## src/rtl/phase_sequencer.sv

```systemverilog
// -----------------------------------------------------------------------------
// phase_sequencer
// Run controller for the 16-bit multi-cycle core. Produces the instruction
// phase (0 idle, 1..5 execute) and the PC-advance strobe. It handles run/stop
// and single-step from the raw board buttons, and it stops on HLT and on an
// address breakpoint. Masked phases stall while memory is busy.
//
// Ports
//   clk             system clock
//   rst_n           synchronous active-low reset
//   exec_n_i        raw run/stop button, active-low, asynchronous
//   step_n_i        raw single-step button, active-low, asynchronous
//   hlt_i           halt decode from control unit (level)
//   mem_busy_i      memory not ready; holds phases selected by STALL_MASK
//   pc_i            current PC, compared against bp_addr_i
//   bp_addr_i       breakpoint address
//   bp_en_i         breakpoint enable
//   phase_o         current phase 0..5
//   pc_e_o          PC advance strobe, high exactly during phase 5
//   running_o       phase_o != 0
//   halted_o        last stop was caused by hlt
//   stop_reason_o   00 none, 01 exec, 10 hlt, 11 breakpoint
//   instr_count_o   retired instruction count (wraps)
// -----------------------------------------------------------------------------
module phase_sequencer #(
  parameter int         CNT_W      = 16,
  parameter logic [4:0] STALL_MASK = 5'b01001
) (
  input  logic             clk,
  input  logic             rst_n,
  input  logic             exec_n_i,
  input  logic             step_n_i,
  input  logic             hlt_i,
  input  logic             mem_busy_i,
  input  logic [15:0]      pc_i,
  input  logic [15:0]      bp_addr_i,
  input  logic             bp_en_i,
  output logic [2:0]       phase_o,
  output logic             pc_e_o,
  output logic             running_o,
  output logic             halted_o,
  output logic [1:0]       stop_reason_o,
  output logic [CNT_W-1:0] instr_count_o
);

  typedef enum logic [2:0] {
    PH_IDLE = 3'd0,
    PH_1    = 3'd1,
    PH_2    = 3'd2,
    PH_3    = 3'd3,
    PH_4    = 3'd4,
    PH_5    = 3'd5
  } phase_e;

  phase_e           phase_q;
  logic             pc_e_q;
  logic             halted_q;
  logic [1:0]       stop_reason_q;
  logic [CNT_W-1:0] instr_count_q;
  logic             stop_pending_q;
  logic             hlt_pending_q;   // a pending stop includes a sampled hlt
  logic             step_mode_q;

  // Two synchronizer flops per button plus one delay flop for edge detection
  logic exec_s1_q, exec_s2_q, exec_prev_q;
  logic step_s1_q, step_s2_q, step_prev_q;

  logic       exec_ev_s;
  logic       step_ev_s;
  logic       bp_hit_s;
  logic       stall_s;
  logic       stop_now_s;
  logic [1:0] exit_reason_s;

  // Press event: synced level falls from 1 to 0
  assign exec_ev_s = exec_prev_q & ~exec_s2_q;
  assign step_ev_s = step_prev_q & ~step_s2_q;

  assign bp_hit_s   = bp_en_i & (pc_i == bp_addr_i);
  // hlt is also checked live so a halt decoded in phase 5 itself stops
  assign stop_now_s = stop_pending_q | exec_ev_s | hlt_i | bp_hit_s | step_mode_q;

  // Stall decision for the current phase; idle and phase 5 never stall
  always_comb begin
    stall_s = 1'b0;
    case (phase_q)
      PH_1:    stall_s = mem_busy_i & STALL_MASK[0];
      PH_2:    stall_s = mem_busy_i & STALL_MASK[1];
      PH_3:    stall_s = mem_busy_i & STALL_MASK[2];
      PH_4:    stall_s = mem_busy_i & STALL_MASK[3];
      default: stall_s = 1'b0;
    endcase
  end

  // Stop reason at the exit edge: hlt > breakpoint > exec; a bare step gives 00
  always_comb begin
    exit_reason_s = 2'b00;
    if (hlt_pending_q | hlt_i) begin
      exit_reason_s = 2'b10;
    end else if (bp_hit_s) begin
      exit_reason_s = 2'b11;
    end else if (stop_pending_q | exec_ev_s) begin
      exit_reason_s = 2'b01;
    end else begin
      exit_reason_s = 2'b00;
    end
  end

  // Button synchronizers, phase FSM and registered status outputs
  always_ff @(posedge clk) begin
    if (!rst_n) begin
      exec_s1_q      <= 1'b1;
      exec_s2_q      <= 1'b1;
      exec_prev_q    <= 1'b1;
      step_s1_q      <= 1'b1;
      step_s2_q      <= 1'b1;
      step_prev_q    <= 1'b1;
      phase_q        <= PH_IDLE;
      pc_e_q         <= 1'b0;
      halted_q       <= 1'b0;
      stop_reason_q  <= 2'b00;
      instr_count_q  <= '0;
      stop_pending_q <= 1'b0;
      hlt_pending_q  <= 1'b0;
      step_mode_q    <= 1'b0;
    end else begin
      exec_s1_q   <= exec_n_i;
      exec_s2_q   <= exec_s1_q;
      exec_prev_q <= exec_s2_q;
      step_s1_q   <= step_n_i;
      step_s2_q   <= step_s1_q;
      step_prev_q <= step_s2_q;
      pc_e_q      <= 1'b0;

      case (phase_q)
        PH_IDLE: begin
          if (exec_ev_s) begin
            phase_q       <= PH_1;
            step_mode_q   <= 1'b0;
            halted_q      <= 1'b0;
            stop_reason_q <= 2'b00;
          end else if (step_ev_s) begin
            phase_q       <= PH_1;
            step_mode_q   <= 1'b1;
            halted_q      <= 1'b0;
            stop_reason_q <= 2'b00;
          end else begin
            phase_q <= PH_IDLE;
          end
        end
        PH_1, PH_2, PH_3, PH_4: begin
          if (exec_ev_s | hlt_i) begin
            stop_pending_q <= 1'b1;
          end
          if (hlt_i) begin
            hlt_pending_q <= 1'b1;
          end
          if (!stall_s) begin
            phase_q <= phase_e'(phase_q + 3'd1);
            // Strobe is registered so it is high for exactly the phase-5 cycle
            pc_e_q  <= (phase_q == PH_4);
          end
        end
        PH_5: begin
          instr_count_q <= instr_count_q + CNT_W'(1);
          if (stop_now_s) begin
            phase_q        <= PH_IDLE;
            stop_pending_q <= 1'b0;
            hlt_pending_q  <= 1'b0;
            step_mode_q    <= 1'b0;
            stop_reason_q  <= exit_reason_s;
            halted_q       <= (exit_reason_s == 2'b10);
          end else begin
            phase_q <= PH_1;
          end
        end
        default: begin
          phase_q <= PH_IDLE;
        end
      endcase
    end
  end

  assign phase_o       = phase_q;
  assign pc_e_o        = pc_e_q;
  assign running_o     = (phase_q != PH_IDLE);
  assign halted_o      = halted_q;
  assign stop_reason_o = stop_reason_q;
  assign instr_count_o = instr_count_q;

endmodule

```

## config.mk

```make
export PLATFORM = asap7
export DESIGN_NAME = phase_sequencer
export DESIGN_NICKNAME = d
export VERILOG_FILES = /design/src/rtl/phase_sequencer.sv
export SDC_FILE = /design/constraint.sdc
export NUM_CORES = 1
export LEC_CHECK = 0
export BUFFER_PORTS_ARGS = -buffer_cell BUFx2_ASAP7_75t_R
export CAP_MARGIN = 20
export CORE_ASPECT_RATIO = 1.75
export CORE_MARGIN = 1.2
export CORE_UTILIZATION = 45
export CORNER = TC
export CTS_BUF_LIST = BUFx2_ASAP7_75t_R BUFx4_ASAP7_75t_R BUFx8_ASAP7_75t_R
export CTS_CLUSTER_DIAMETER = 50
export DETAILED_ROUTE_END_ITERATION = 7
export MAX_ROUTING_LAYER = M5
export PLACE_DENSITY = 0.7
export RECOVER_POWER = 25
export SLEW_MARGIN = 20
export SYNTH_ARGS = -nofsm -noshare
export SYNTH_HDL_FRONTEND = slang
export SYNTH_SLANG_ARGS = --single-unit
```

## constraint.sdc

```tcl
# times in ps, capacitances in fF
create_clock -name clk -period 400 [get_ports clk]
set_clock_uncertainty 15 [all_clocks]
set_input_delay 100 -clock clk [delete_from_list [all_inputs] [get_ports clk]]
set_output_delay 100 -clock clk [all_outputs]
set_load 2 [all_outputs]
```

==> results_dict.tcl, run 1 <==
set metrics [dict create \
    outcome "finished clean" \
    cpMaxStageDelayCell "DFFHQNx1" \
    synth_top_area_cell "DFFHQNx1" \
    gr-total-overflow 0 \
    cp_common_cell "OR4x1" \
    required_ps 435 \
    final.setup.tns_ps 0 \
    cp_cell_sequence "INVx1 > OR5x1 > OR4x1 > OR4x1 > OA211x2 > AO21x2" \
    clk_pin_slew_ps 32 \
    worstPathArrival_ps 399 \
    wl_um 446 \
    critPathLaunchType "flip-flop" \
    wl_m4_um 40 \
    cts_setup_buffers 0 \
    relSlewSlack 0.5907 \
    wl_m2_um 151 \
    clockBufferDepth 2 \
    synth-simple-area-share 0.2922 \
    dp.cells 324 \
    final_nets 300 \
    port-buffer-count 62 \
    seq_area_um2 9.331 \
    fin_cells 332 \
    gpl.final_weighted_congestion 0.5062 \
    slew_viol_final 0 \
    worst-path-max-fanout 7 \
    area_growth_pct 29.09 \
    synthesis.nets 234 \
    routed-wl-m3_um 206 \
    fillers 319 \
    synth.cell_area_um2 23.85 \
    p_leak_nw 27.37 \
    synth_comb_area_leader "simple AND/OR/NAND/NOR gates" \
    drtAntennaViolNets 0 \
    synth_seq_cells 32 \
    grt_pass1_vias 1862 \
    seq_area_frac_synth 0.3912 \
    grt_pass1_wl_um 746 \
    synth_xor_xnor_area_share 0.1009 \
    period_minus_slack_ps 364.3 \
    num_rows 35 \
    hold_buffers 0 \
    hpwl_um 373.6 \
    post-route-period-util 0.9107 \
    tightest_slew_ps 131.0 \
    p_per_area_nw_per_um2 6427 \
    multi_input_area_um2 12.39 \
    core_area_um2 51.54 \
    cts_htree_levels 2 \
    first_pass_iters 2 \
    cts_buffers 5 \
    vias_per_cell 5.361 \
    whs_ps 27.70 \
    wl_per_cell_um 1.343 \
    min_path_type "flip-flop to flip-flop" \
    synth_area_per_cell_um2 0.1223 \
    initial_core_util 0.4628 \
    drv_cap 0 \
    synth_fa_ha_area_frac 0 \
    die_w_um 7.903 \
    ctsResizeCount 0 \
    yosys_warnings 1 \
    cts_root_buf "BUFx2" \
    largest_reg_flops 16 \
    synth_compound_area_frac 0.1265 \
    finalSetupViolCount 0 \
    dr.first_iter.drc_count 21 \
    cpPeakStageDelay_ps 74 \
    dieArea_um2 95.07 \
    drive_gt1_frac 0.4275 \
    netlist-cell-type-count 28 \
    rr_worst_depth 6 \
    cp-end-kind "flip-flop" \
    min_path_cells 1 \
    max_freq_mhz 2745 \
    ioPinCount 63 \
    grt_max_degree 37 \
    cts_sinks 32 \
    clock_latency_ps 53 \
    path_class "flip-flop to flip-flop" \
    grt_util_all_layers 0.07820 \
    cts_tree "done" \
    synth.area.top_cells "DFFHQNx1 39%, XOR2x2 7.4%, INVx1 7.2%, AND3x1 7.0%, NAND2x1 7.0%" \
    irDropWorstVdd_v 0.002594 \
    synthesis.instances 195 \
    finalHoldViolCount 0 \
    die_y_um 12.03 \
    vias 1780 \
    synth_top_area_share 0.3912 \
    diodes 0 \
    drc 0 \
    rsz0062_at_grt "false" \
]
-- critical path, delay by kind of cell, from the launching register on --
kind,cells,cell delay [ps]
AND/OR/NAND/NOR,3,179
buffers and inverters,1,28
AO/OA/AOI/OAI,2,64
flip-flops,1,74
-- cell usage after synthesis --
| library cell | number |
|---|---|
| AND3x1 | 19 |
| NAND2x1 | 19 |
| AO21x1 | 8 |
| AND5x1 | 1 |
| AO22x1 | 1 |
| NAND3x1 | 1 |
| BUFx2 | 5 |
| DFFHQNx1 | 32 |
| OR3x1 | 6 |
| OA21x2 | 3 |
| AO222x2 | 1 |
| AOI21x1 | 1 |
| AO221x1 | 2 |
| OR4x1 | 7 |
| INVx2 | 1 |
| AND4x1 | 2 |
| AO32x1 | 2 |
| OR2x2 | 5 |
| AND2x2 | 10 |
| AO21x2 | 1 |
| INVx1 | 39 |
| OAI21x1 | 2 |
| XNOR2x2 | 4 |
| OA211x2 | 5 |
| OR5x1 | 3 |
| OAI22x1 | 1 |
| XOR2x2 | 11 |
| NOR2x1 | 3 |
-- final cells by class --
class                           count  share of cell area
Clock buffer                        5             0.01184
Clock inverter                      3            0.007102
Inverter                           40             0.05682
Multi-Input combinational cell    118              0.4025
Sequential cell                    32              0.3030
Tap cell                           70             0.06629
Timing Repair Buffer               64              0.1525
-- power by group --
part,switching (mW),total [mW],leakage [nW],internal [mW]
registers,0.00407,0.104,7.03,0.0998
logic,0.0190,0.0438,19.8,0.0248
clock network,0.0346,0.0502,0.571,0.0156
-- worst paths after layout --
check / startpoint / to / slack [ps]
min: step_s1_q / step_s2_q / 28
max reg2reg: phase_o[1] / instr_count_o[15] / 36
min reg2reg: step_s1_q / step_s2_q / 28
max: phase_o[1] / instr_count_o[15] / 36
-- metal layers --
layer / global-route usage / share of wire / up-vias
M4: 0.02969 / 0.090 / 42
M6: - / 0 / 0
M2: 0.1083 / 0.34 / 871
M3: 0.1133 / 0.46 / 95
M5: 0.04505 / 0.11 / 0
M7: - / 0 / -
M1: - / - / 772
-- kinds of logic (layout without fill, tap and decap cells) --
logic type | Yosys count | after routing
buffers and inverters | 45 | 112
xor gates and xnor gates | 15 | 15
and+or+nand+nor | 76 | 76
AOI/OAI and AO/OA | 27 | 27
DFF | 32 | 32
-- cells in the final DEF, fill, tap and decap left out, types with 2 or more instances in the layout --
cell       n
BUFx3      2
AND2x2    10
AO32x1     2
OAI21x1    2
DFFHQNx1  32
NAND2x1   19
OR3x1      6
INVx1     40
NOR2x1     3
AO21x1     8
AO221x1    2
AND4x1     2
AND3x1    19
XOR2x2    11
XNOR2x2    4
OA211x2    5
OR2x2      5
OR4x1      7
OR5x1      3
OA21x2     3
BUFx2     67
-- metrics by stage --
stage,total power [mW],worst slack (ps),util,cell area [um^2]
global route,0.2044,27.64,0.5975,30.79
detailed placement,0.1522,34.24,0.5864,30.22
finish,0.1979,35.72,0.5975,30.79
floorplan,0.1394,55.00,-,23.85
global placement,0.1522,36.73,0.5864,30.22
CTS,0.1995,40.37,0.5977,30.81
No activity file was read; power rests on OpenSTA's default activity.
==> run 2, diff against run 1 <==
- ABC_AREA: default -> 1
- PLACE_DENSITY: 0.7 -> 0.71
==> run 2 against run 1 <==
  * Global-route usage grew 0.18 points
  * Sequential share of layout area shrank 4.1 points
  * Routed wire length up 10%
  * Final cell count up 13%
  * Maximum frequency up 14%
  * Cell area increased by 15%
  * Clock-buffer cell count up 1
  * Worst hold slack improved by 2.9 ps
  * First-iteration DRC count rose by 48%
  * Largest cell class unchanged
  * Highest routed layer unchanged
  * Register-to-register slack improved by 53 ps
  * Utilization shrank 1.4 points
  * Largest power group unchanged
==> results_dict.tcl, run 2 <==
set metrics [dict create \
    diodes 0 \
    synthTopCellsByCount "35 x INVx1, 32 x DFFHQNx1, 31 x NAND2x1" \
    max_freq_mhz 3125 \
    synth_top_area_share 0.3269 \
    hold_buffers 0 \
    min_path_cells 1 \
    p_sw_mw 0.08621 \
    cts_htree_levels 2 \
    cts_setup_buffers 0 \
    hold_path_startpoint "step_s1_q" \
    cts_sinks 32 \
    synth_flop_cell "DFFHQNx1" \
    ioPinCount 63 \
    netlist-cell-type-count 30 \
    worstPathArrival_ps 205 \
    initial_core_util 0.4684 \
    drive_gt1_frac 0.4167 \
    clock_latency_ps 51 \
    wl_um 492 \
    cpPeakStageDelay_ps 79 \
    largest_reg_flops 16 \
    grt_pass1_vias 2155 \
    p_per_area_nw_per_um2 7144 \
    die_w_um 8.420 \
    clk_pin_slew_ps 31 \
    cpMaxStageDelayCell "DFFHQNx1" \
    synthesis.nets 272 \
    final.setup.tns_ps 0 \
    dieArea_um2 108.9 \
    intPower_mw 0.1678 \
    power.share.clock 0.193 \
    cp-end-kind "output port" \
    finalHoldViolCount 0 \
    irDropWorstVdd_v 0.001595 \
    final_cell_mix "68 x BUFx2, 36 x INVx1, 32 x DFFHQNx1" \
    whs_endpoint "step_s2_q" \
    path_buf_inv 1 \
    drc 0 \
    gpl.final_weighted_congestion 0.5162 \
    area_growth_pct 24.56 \
    path_class "flip-flop to output port" \
    tightest_slew_ps 115.1 \
    worst-path-max-fanout 7 \
    post-route-period-util 0.7999 \
    ys_async_sr_fraction 0 \
    rsz0062_at_grt "false" \
    period_minus_slack_ps 320.0 \
    synth_seq_cells 32 \
    synth.cell_area_um2 28.55 \
    critPathLaunchType "flip-flop" \
    post-synth-top-count-cell "INVx1" \
    grt_max_degree 24 \
    seq_area_frac_synth 0.3269 \
    p_leak_nw 29.68 \
    required_ps 285 \
    grt_pass1_wl_um 861 \
    cts_buffers 5 \
    gr-total-overflow 0 \
    slew_viol_final 0 \
    final_nets 338 \
    relSlewSlack 0.6402 \
    yosys_warnings 1 \
    pwr-share-seq 0.449 \
    port-buffer-count 62 \
    wl_per_cell_um 1.309 \
    fin_cells 376 \
    reg2reg_setup_slack_ps 89 \
    synth_area_per_cell_um2 0.1225 \
    cp_cell_sequence "AND2x2 > NAND2x1 > BUFx2" \
    drtAntennaViolNets 0 \
    cts_root_buf "BUFx2" \
    core_area_um2 60.94 \
    dr.first_iter.drc_count 31 \
    r2r_start "phase_o[0]" \
    layout_commonest_cell "BUFx2" \
    switching_share 0.3393 \
    clockBufferDepth 2 \
    vias 1925 \
    total_power_mw 0.2541 \
    finalSetupViolCount 0 \
    grt_util_all_layers 0.07998 \
    first_pass_iters 2 \
    ctsResizeCount 0 \
    worstReg2RegEnd "step_mode_q" \
    min_path_type "flip-flop to flip-flop" \
    fillers 365 \
    drv_cap 0 \
    synth.area.top_cells "DFFHQNx1 33%, NAND2x1 9.5%, NOR2x1 8.3%, XNOR2x2 6.2%, XOR2x2 5.6%" \
    num_rows 38 \
    power_frac_comb 0.358 \
    synthesis.instances 233 \
    cpLargestDelayFamily "flip-flops" \
    vias_per_cell 5.120 \
    outcome "finished clean" \
    rr_worst_depth 7 \
    hpwl_um 434.3 \
    dp.cells 368 \
    cts_tree "done" \
    die_y_um 12.94 \
    synth_top_area_cell "DFFHQNx1" \
]
## run 2: how the worst max path moves through the flow
stage	cells past startpoint	start	slack, ps	endpoint
finish	3	phase_o[0]	80	running_o
global route	3	phase_o[0]	70	running_o
CTS	3	phase_o[0]	76	running_o
detailed placement	10	bp_addr_i[0]	76	step_mode_q
global placement	10	bp_addr_i[0]	79	step_mode_q
floorplan	9	bp_addr_i[1]	106	step_mode_q
## run 2: stage by stage
| stage | area (um^2) | hold slack [ps] | setup WS (ps) | util |
|---|---|---|---|---|
| 5_1_grt | 35.56 | 31.53 | 69.85 | 0.5835 |
| 4_1_cts | 35.58 | 31.01 | 75.89 | 0.5837 |
| 3_5_place_dp | 35.01 | 31.66 | 76.04 | 0.5744 |
| 3_3_place_gp | 35.01 | 31.35 | 78.71 | 0.5744 |
| 2_1_floorplan | 28.55 | 30.68 | 105.8 | - |
| 6_report | 35.56 | 30.61 | 80.04 | 0.5835 |
## run 2: worst register-to-register path: stages (launching register included)
cell and delay (ps):
DFFHQNx1 79, INVx1 31, AND3x1 54, AND3x1 44, INVx2 13, OAI21x1 30
OAI21x1 21, NOR2x2 13
## run 2: final cells by class
cell class                 count  area (um^2)  area share
clock buffer                   6       0.4374     0.01230
clock inverter                 2       0.1312    0.003690
inverter                      40        1.895     0.05330
multi-input combinational    157        16.94      0.4764
sequential                    32        9.331      0.2624
tap                           76        2.216     0.06232
timing repair buffer          63        4.607      0.1296
## run 2: layer usage
layer  wire (um)  track usage  up-vias
M7             0            -        -
M6             0            -        0
M5            21      0.02633        0
M4            44      0.02922       23
M3           264       0.1392       80
M2           162       0.1015      960
M1             -            -      862
## run 2: power groups by stage
| stage | Clock (mW) | Sequential (mW) | Combinational (mW) |
|---|---|---|---|
| 2_1_floorplan | 0 | 0.118 | 0.0736 |
| 3_3_place_gp | 0 | 0.119 | 0.0909 |
| 3_5_place_dp | 0 | 0.119 | 0.0914 |
| 4_1_cts | 0.0498 | 0.114 | 0.0916 |
| 5_1_grt | 0.0528 | 0.115 | 0.0963 |
| 6_report | 0.0489 | 0.114 | 0.0910 |
## run 2: cells by family (layout without fill, tap and decap cells)
group,count (synthesis),count (layout),share of synthesized area
AOI/OAI and AO/OA,37,37,0.1435
DFF,32,32,0.3269
and+or+nand+nor,99,99,0.3320
buffers and inverters,44,111,0.07967
xor gates and xnor gates,21,21,0.1180
==> run 3, diff against run 2 <==
- ABC_AREA: 1 -> 0
- PLACE_DENSITY: 0.71 -> 0.73
- clock period: 400 -> 340 ps (I/O delays scaled with it)
==> run 3 against run 2 <==
  * Flip-flop and latch count did not move
  * Register-to-register slack got worse by 74 ps
  * Clock-buffer cell count did not move
  * Power fell by 7.6%
  * Largest power group unchanged
==> results_dict.tcl, run 3 (synthesis gave the netlist of run 1 again) <==
set metrics [dict create \
    final.setup.tns_ps 0 \
    core_area_um2 51.54 \
    finalHoldViolCount 0 \
    wl_um 453 \
    grt_pass1_wl_um 798 \
    cts_htree_levels 2 \
    num_rows 35 \
    rsz0062_at_grt "false" \
    min_path_type "primary input to flip-flop" \
    worstPathArrival_ps 350 \
    gr-total-overflow 0 \
    cp_cell_sequence "OR3x1 > OR5x1 > BUFx3 > OR4x1 > OR4x1 > NAND2x1 > AND3x1" \
    die_w_um 7.903 \
    clk_pin_slew_ps 30 \
    hpwl_um 373.4 \
    clockBufferDepth 2 \
    max_freq_mhz 3078 \
    grt_max_degree 28 \
    cpMaxStageDelayCell "DFFHQNx1" \
    critPathLaunchType "flip-flop" \
    drc 0 \
    drv_cap 0 \
    cts_root_buf "BUFx2" \
    p_leak_nw 29.62 \
    layout_commonest_cell "BUFx2" \
    grt_pass1_vias 1966 \
    hold_buffers 0 \
    vias_per_cell 5.246 \
    die_y_um 12.03 \
    tightest_slew_ps 94.59 \
    period_minus_slack_ps 324.8 \
    first_pass_iters 2 \
    dieArea_um2 95.07 \
    cts_buffers 5 \
    clock_latency_ps 51 \
    ioPinCount 63 \
    vias 1815 \
    final_cell_mix "74 x BUFx2, 39 x INVx1, 32 x DFFHQNx1" \
    slew_viol_final 0 \
    wl_per_cell_um 1.309 \
    post-route-period-util 0.9554 \
    worst-path-max-fanout 4 \
    diodes 0 \
    fillers 288 \
    cts_tree "done" \
    path_class "flip-flop to flip-flop" \
    port-buffer-count 62 \
    finalSetupViolCount 0 \
    area_growth_pct 33.86 \
    cts_sinks 32 \
    dr.first_iter.drc_count 31 \
    p_per_area_nw_per_um2 7355 \
    largest_reg_flops 16 \
    drtAntennaViolNets 0 \
    ctsResizeCount 0 \
    drive_gt1_frac 0.4601 \
    cpPeakStageDelay_ps 57 \
    outcome "finished clean" \
    cp-end-kind "flip-flop" \
    initial_core_util 0.4628 \
    cp_common_cell "OR4x1" \
    grt_util_all_layers 0.08225 \
    total_power_mw 0.2349 \
    irDropWorstVdd_v 0.004457 \
    required_ps 365 \
    final_nets 314 \
    relSlewSlack 0.7044 \
    gpl.final_weighted_congestion 0.5226 \
]
run 3: worst paths after layout:
check,to,cells past startpoint,start,slack (ps)
worst max-delay path,instr_count_o[10],7,instr_count_o[1],15
worst min-delay path,exec_s1_q,3,exec_n_i,30
worst max register to register,instr_count_o[10],7,instr_count_o[1],15
worst min register to register,step_s2_q,1,step_s1_q,30
run 3: power by group:
part	switching, mW	internal [mW]	leakage (nW)
logic	0.0250	0.0311	22.1
clock network	0.0384	0.0198	0.537
registers	0.00305	0.117	7.03
run 3: repair_timing:
action,in CTS,in global routing
endpoints found under the setup margin,2,3
pin swaps,1,3
cloned,0,0
setup buffers,3,2
run 3: area by class of cell:
type	count	area [um^2]	area share
well taps	70	2.041	0.06393
clock buffers	6	0.4374	0.01370
inverters	40	1.764	0.05525
repair buffers	78	5.832	0.1826
flip-flops and latches	32	9.331	0.2922
multi-input cells	118	12.39	0.3881
clock inverters	2	0.1312	0.004110
run 3: layer usage:
layer	vias up	GRT usage	wire length, um
M4	32	0.02744	37
M7	-	-	0
M6	0	-	0
M3	80	0.1252	221
M2	903	0.1214	162
M1	800	-	-
M5	0	0.03495	32
run 3: per-stage QoR:
stage | cells | cell area, um^2 | utilization | setup WS [ps] | hold slack, ps
2_1_floorplan | 195 | 23.85 | - | 2.580 | 30.68
3_3_place_gp | 333 | 31.01 | 0.6017 | -7.473 | 30.73
3_5_place_dp | 333 | 31.01 | 0.6017 | -10.38 | 31.38
4_1_cts | 344 | 31.84 | 0.6178 | 2.276 | 29.14
5_1_grt | 346 | 31.93 | 0.6195 | 5.356 | 25.87
6_report | 346 | 31.93 | 0.6195 | 15.15 | 30.22
run 3: worst max-delay path: cells and delay by family (launching register included):
family                 cells  cell delay [ps]
DFF                        1               57
buffers and inverters      1               25
and+or+nand+nor            6              216
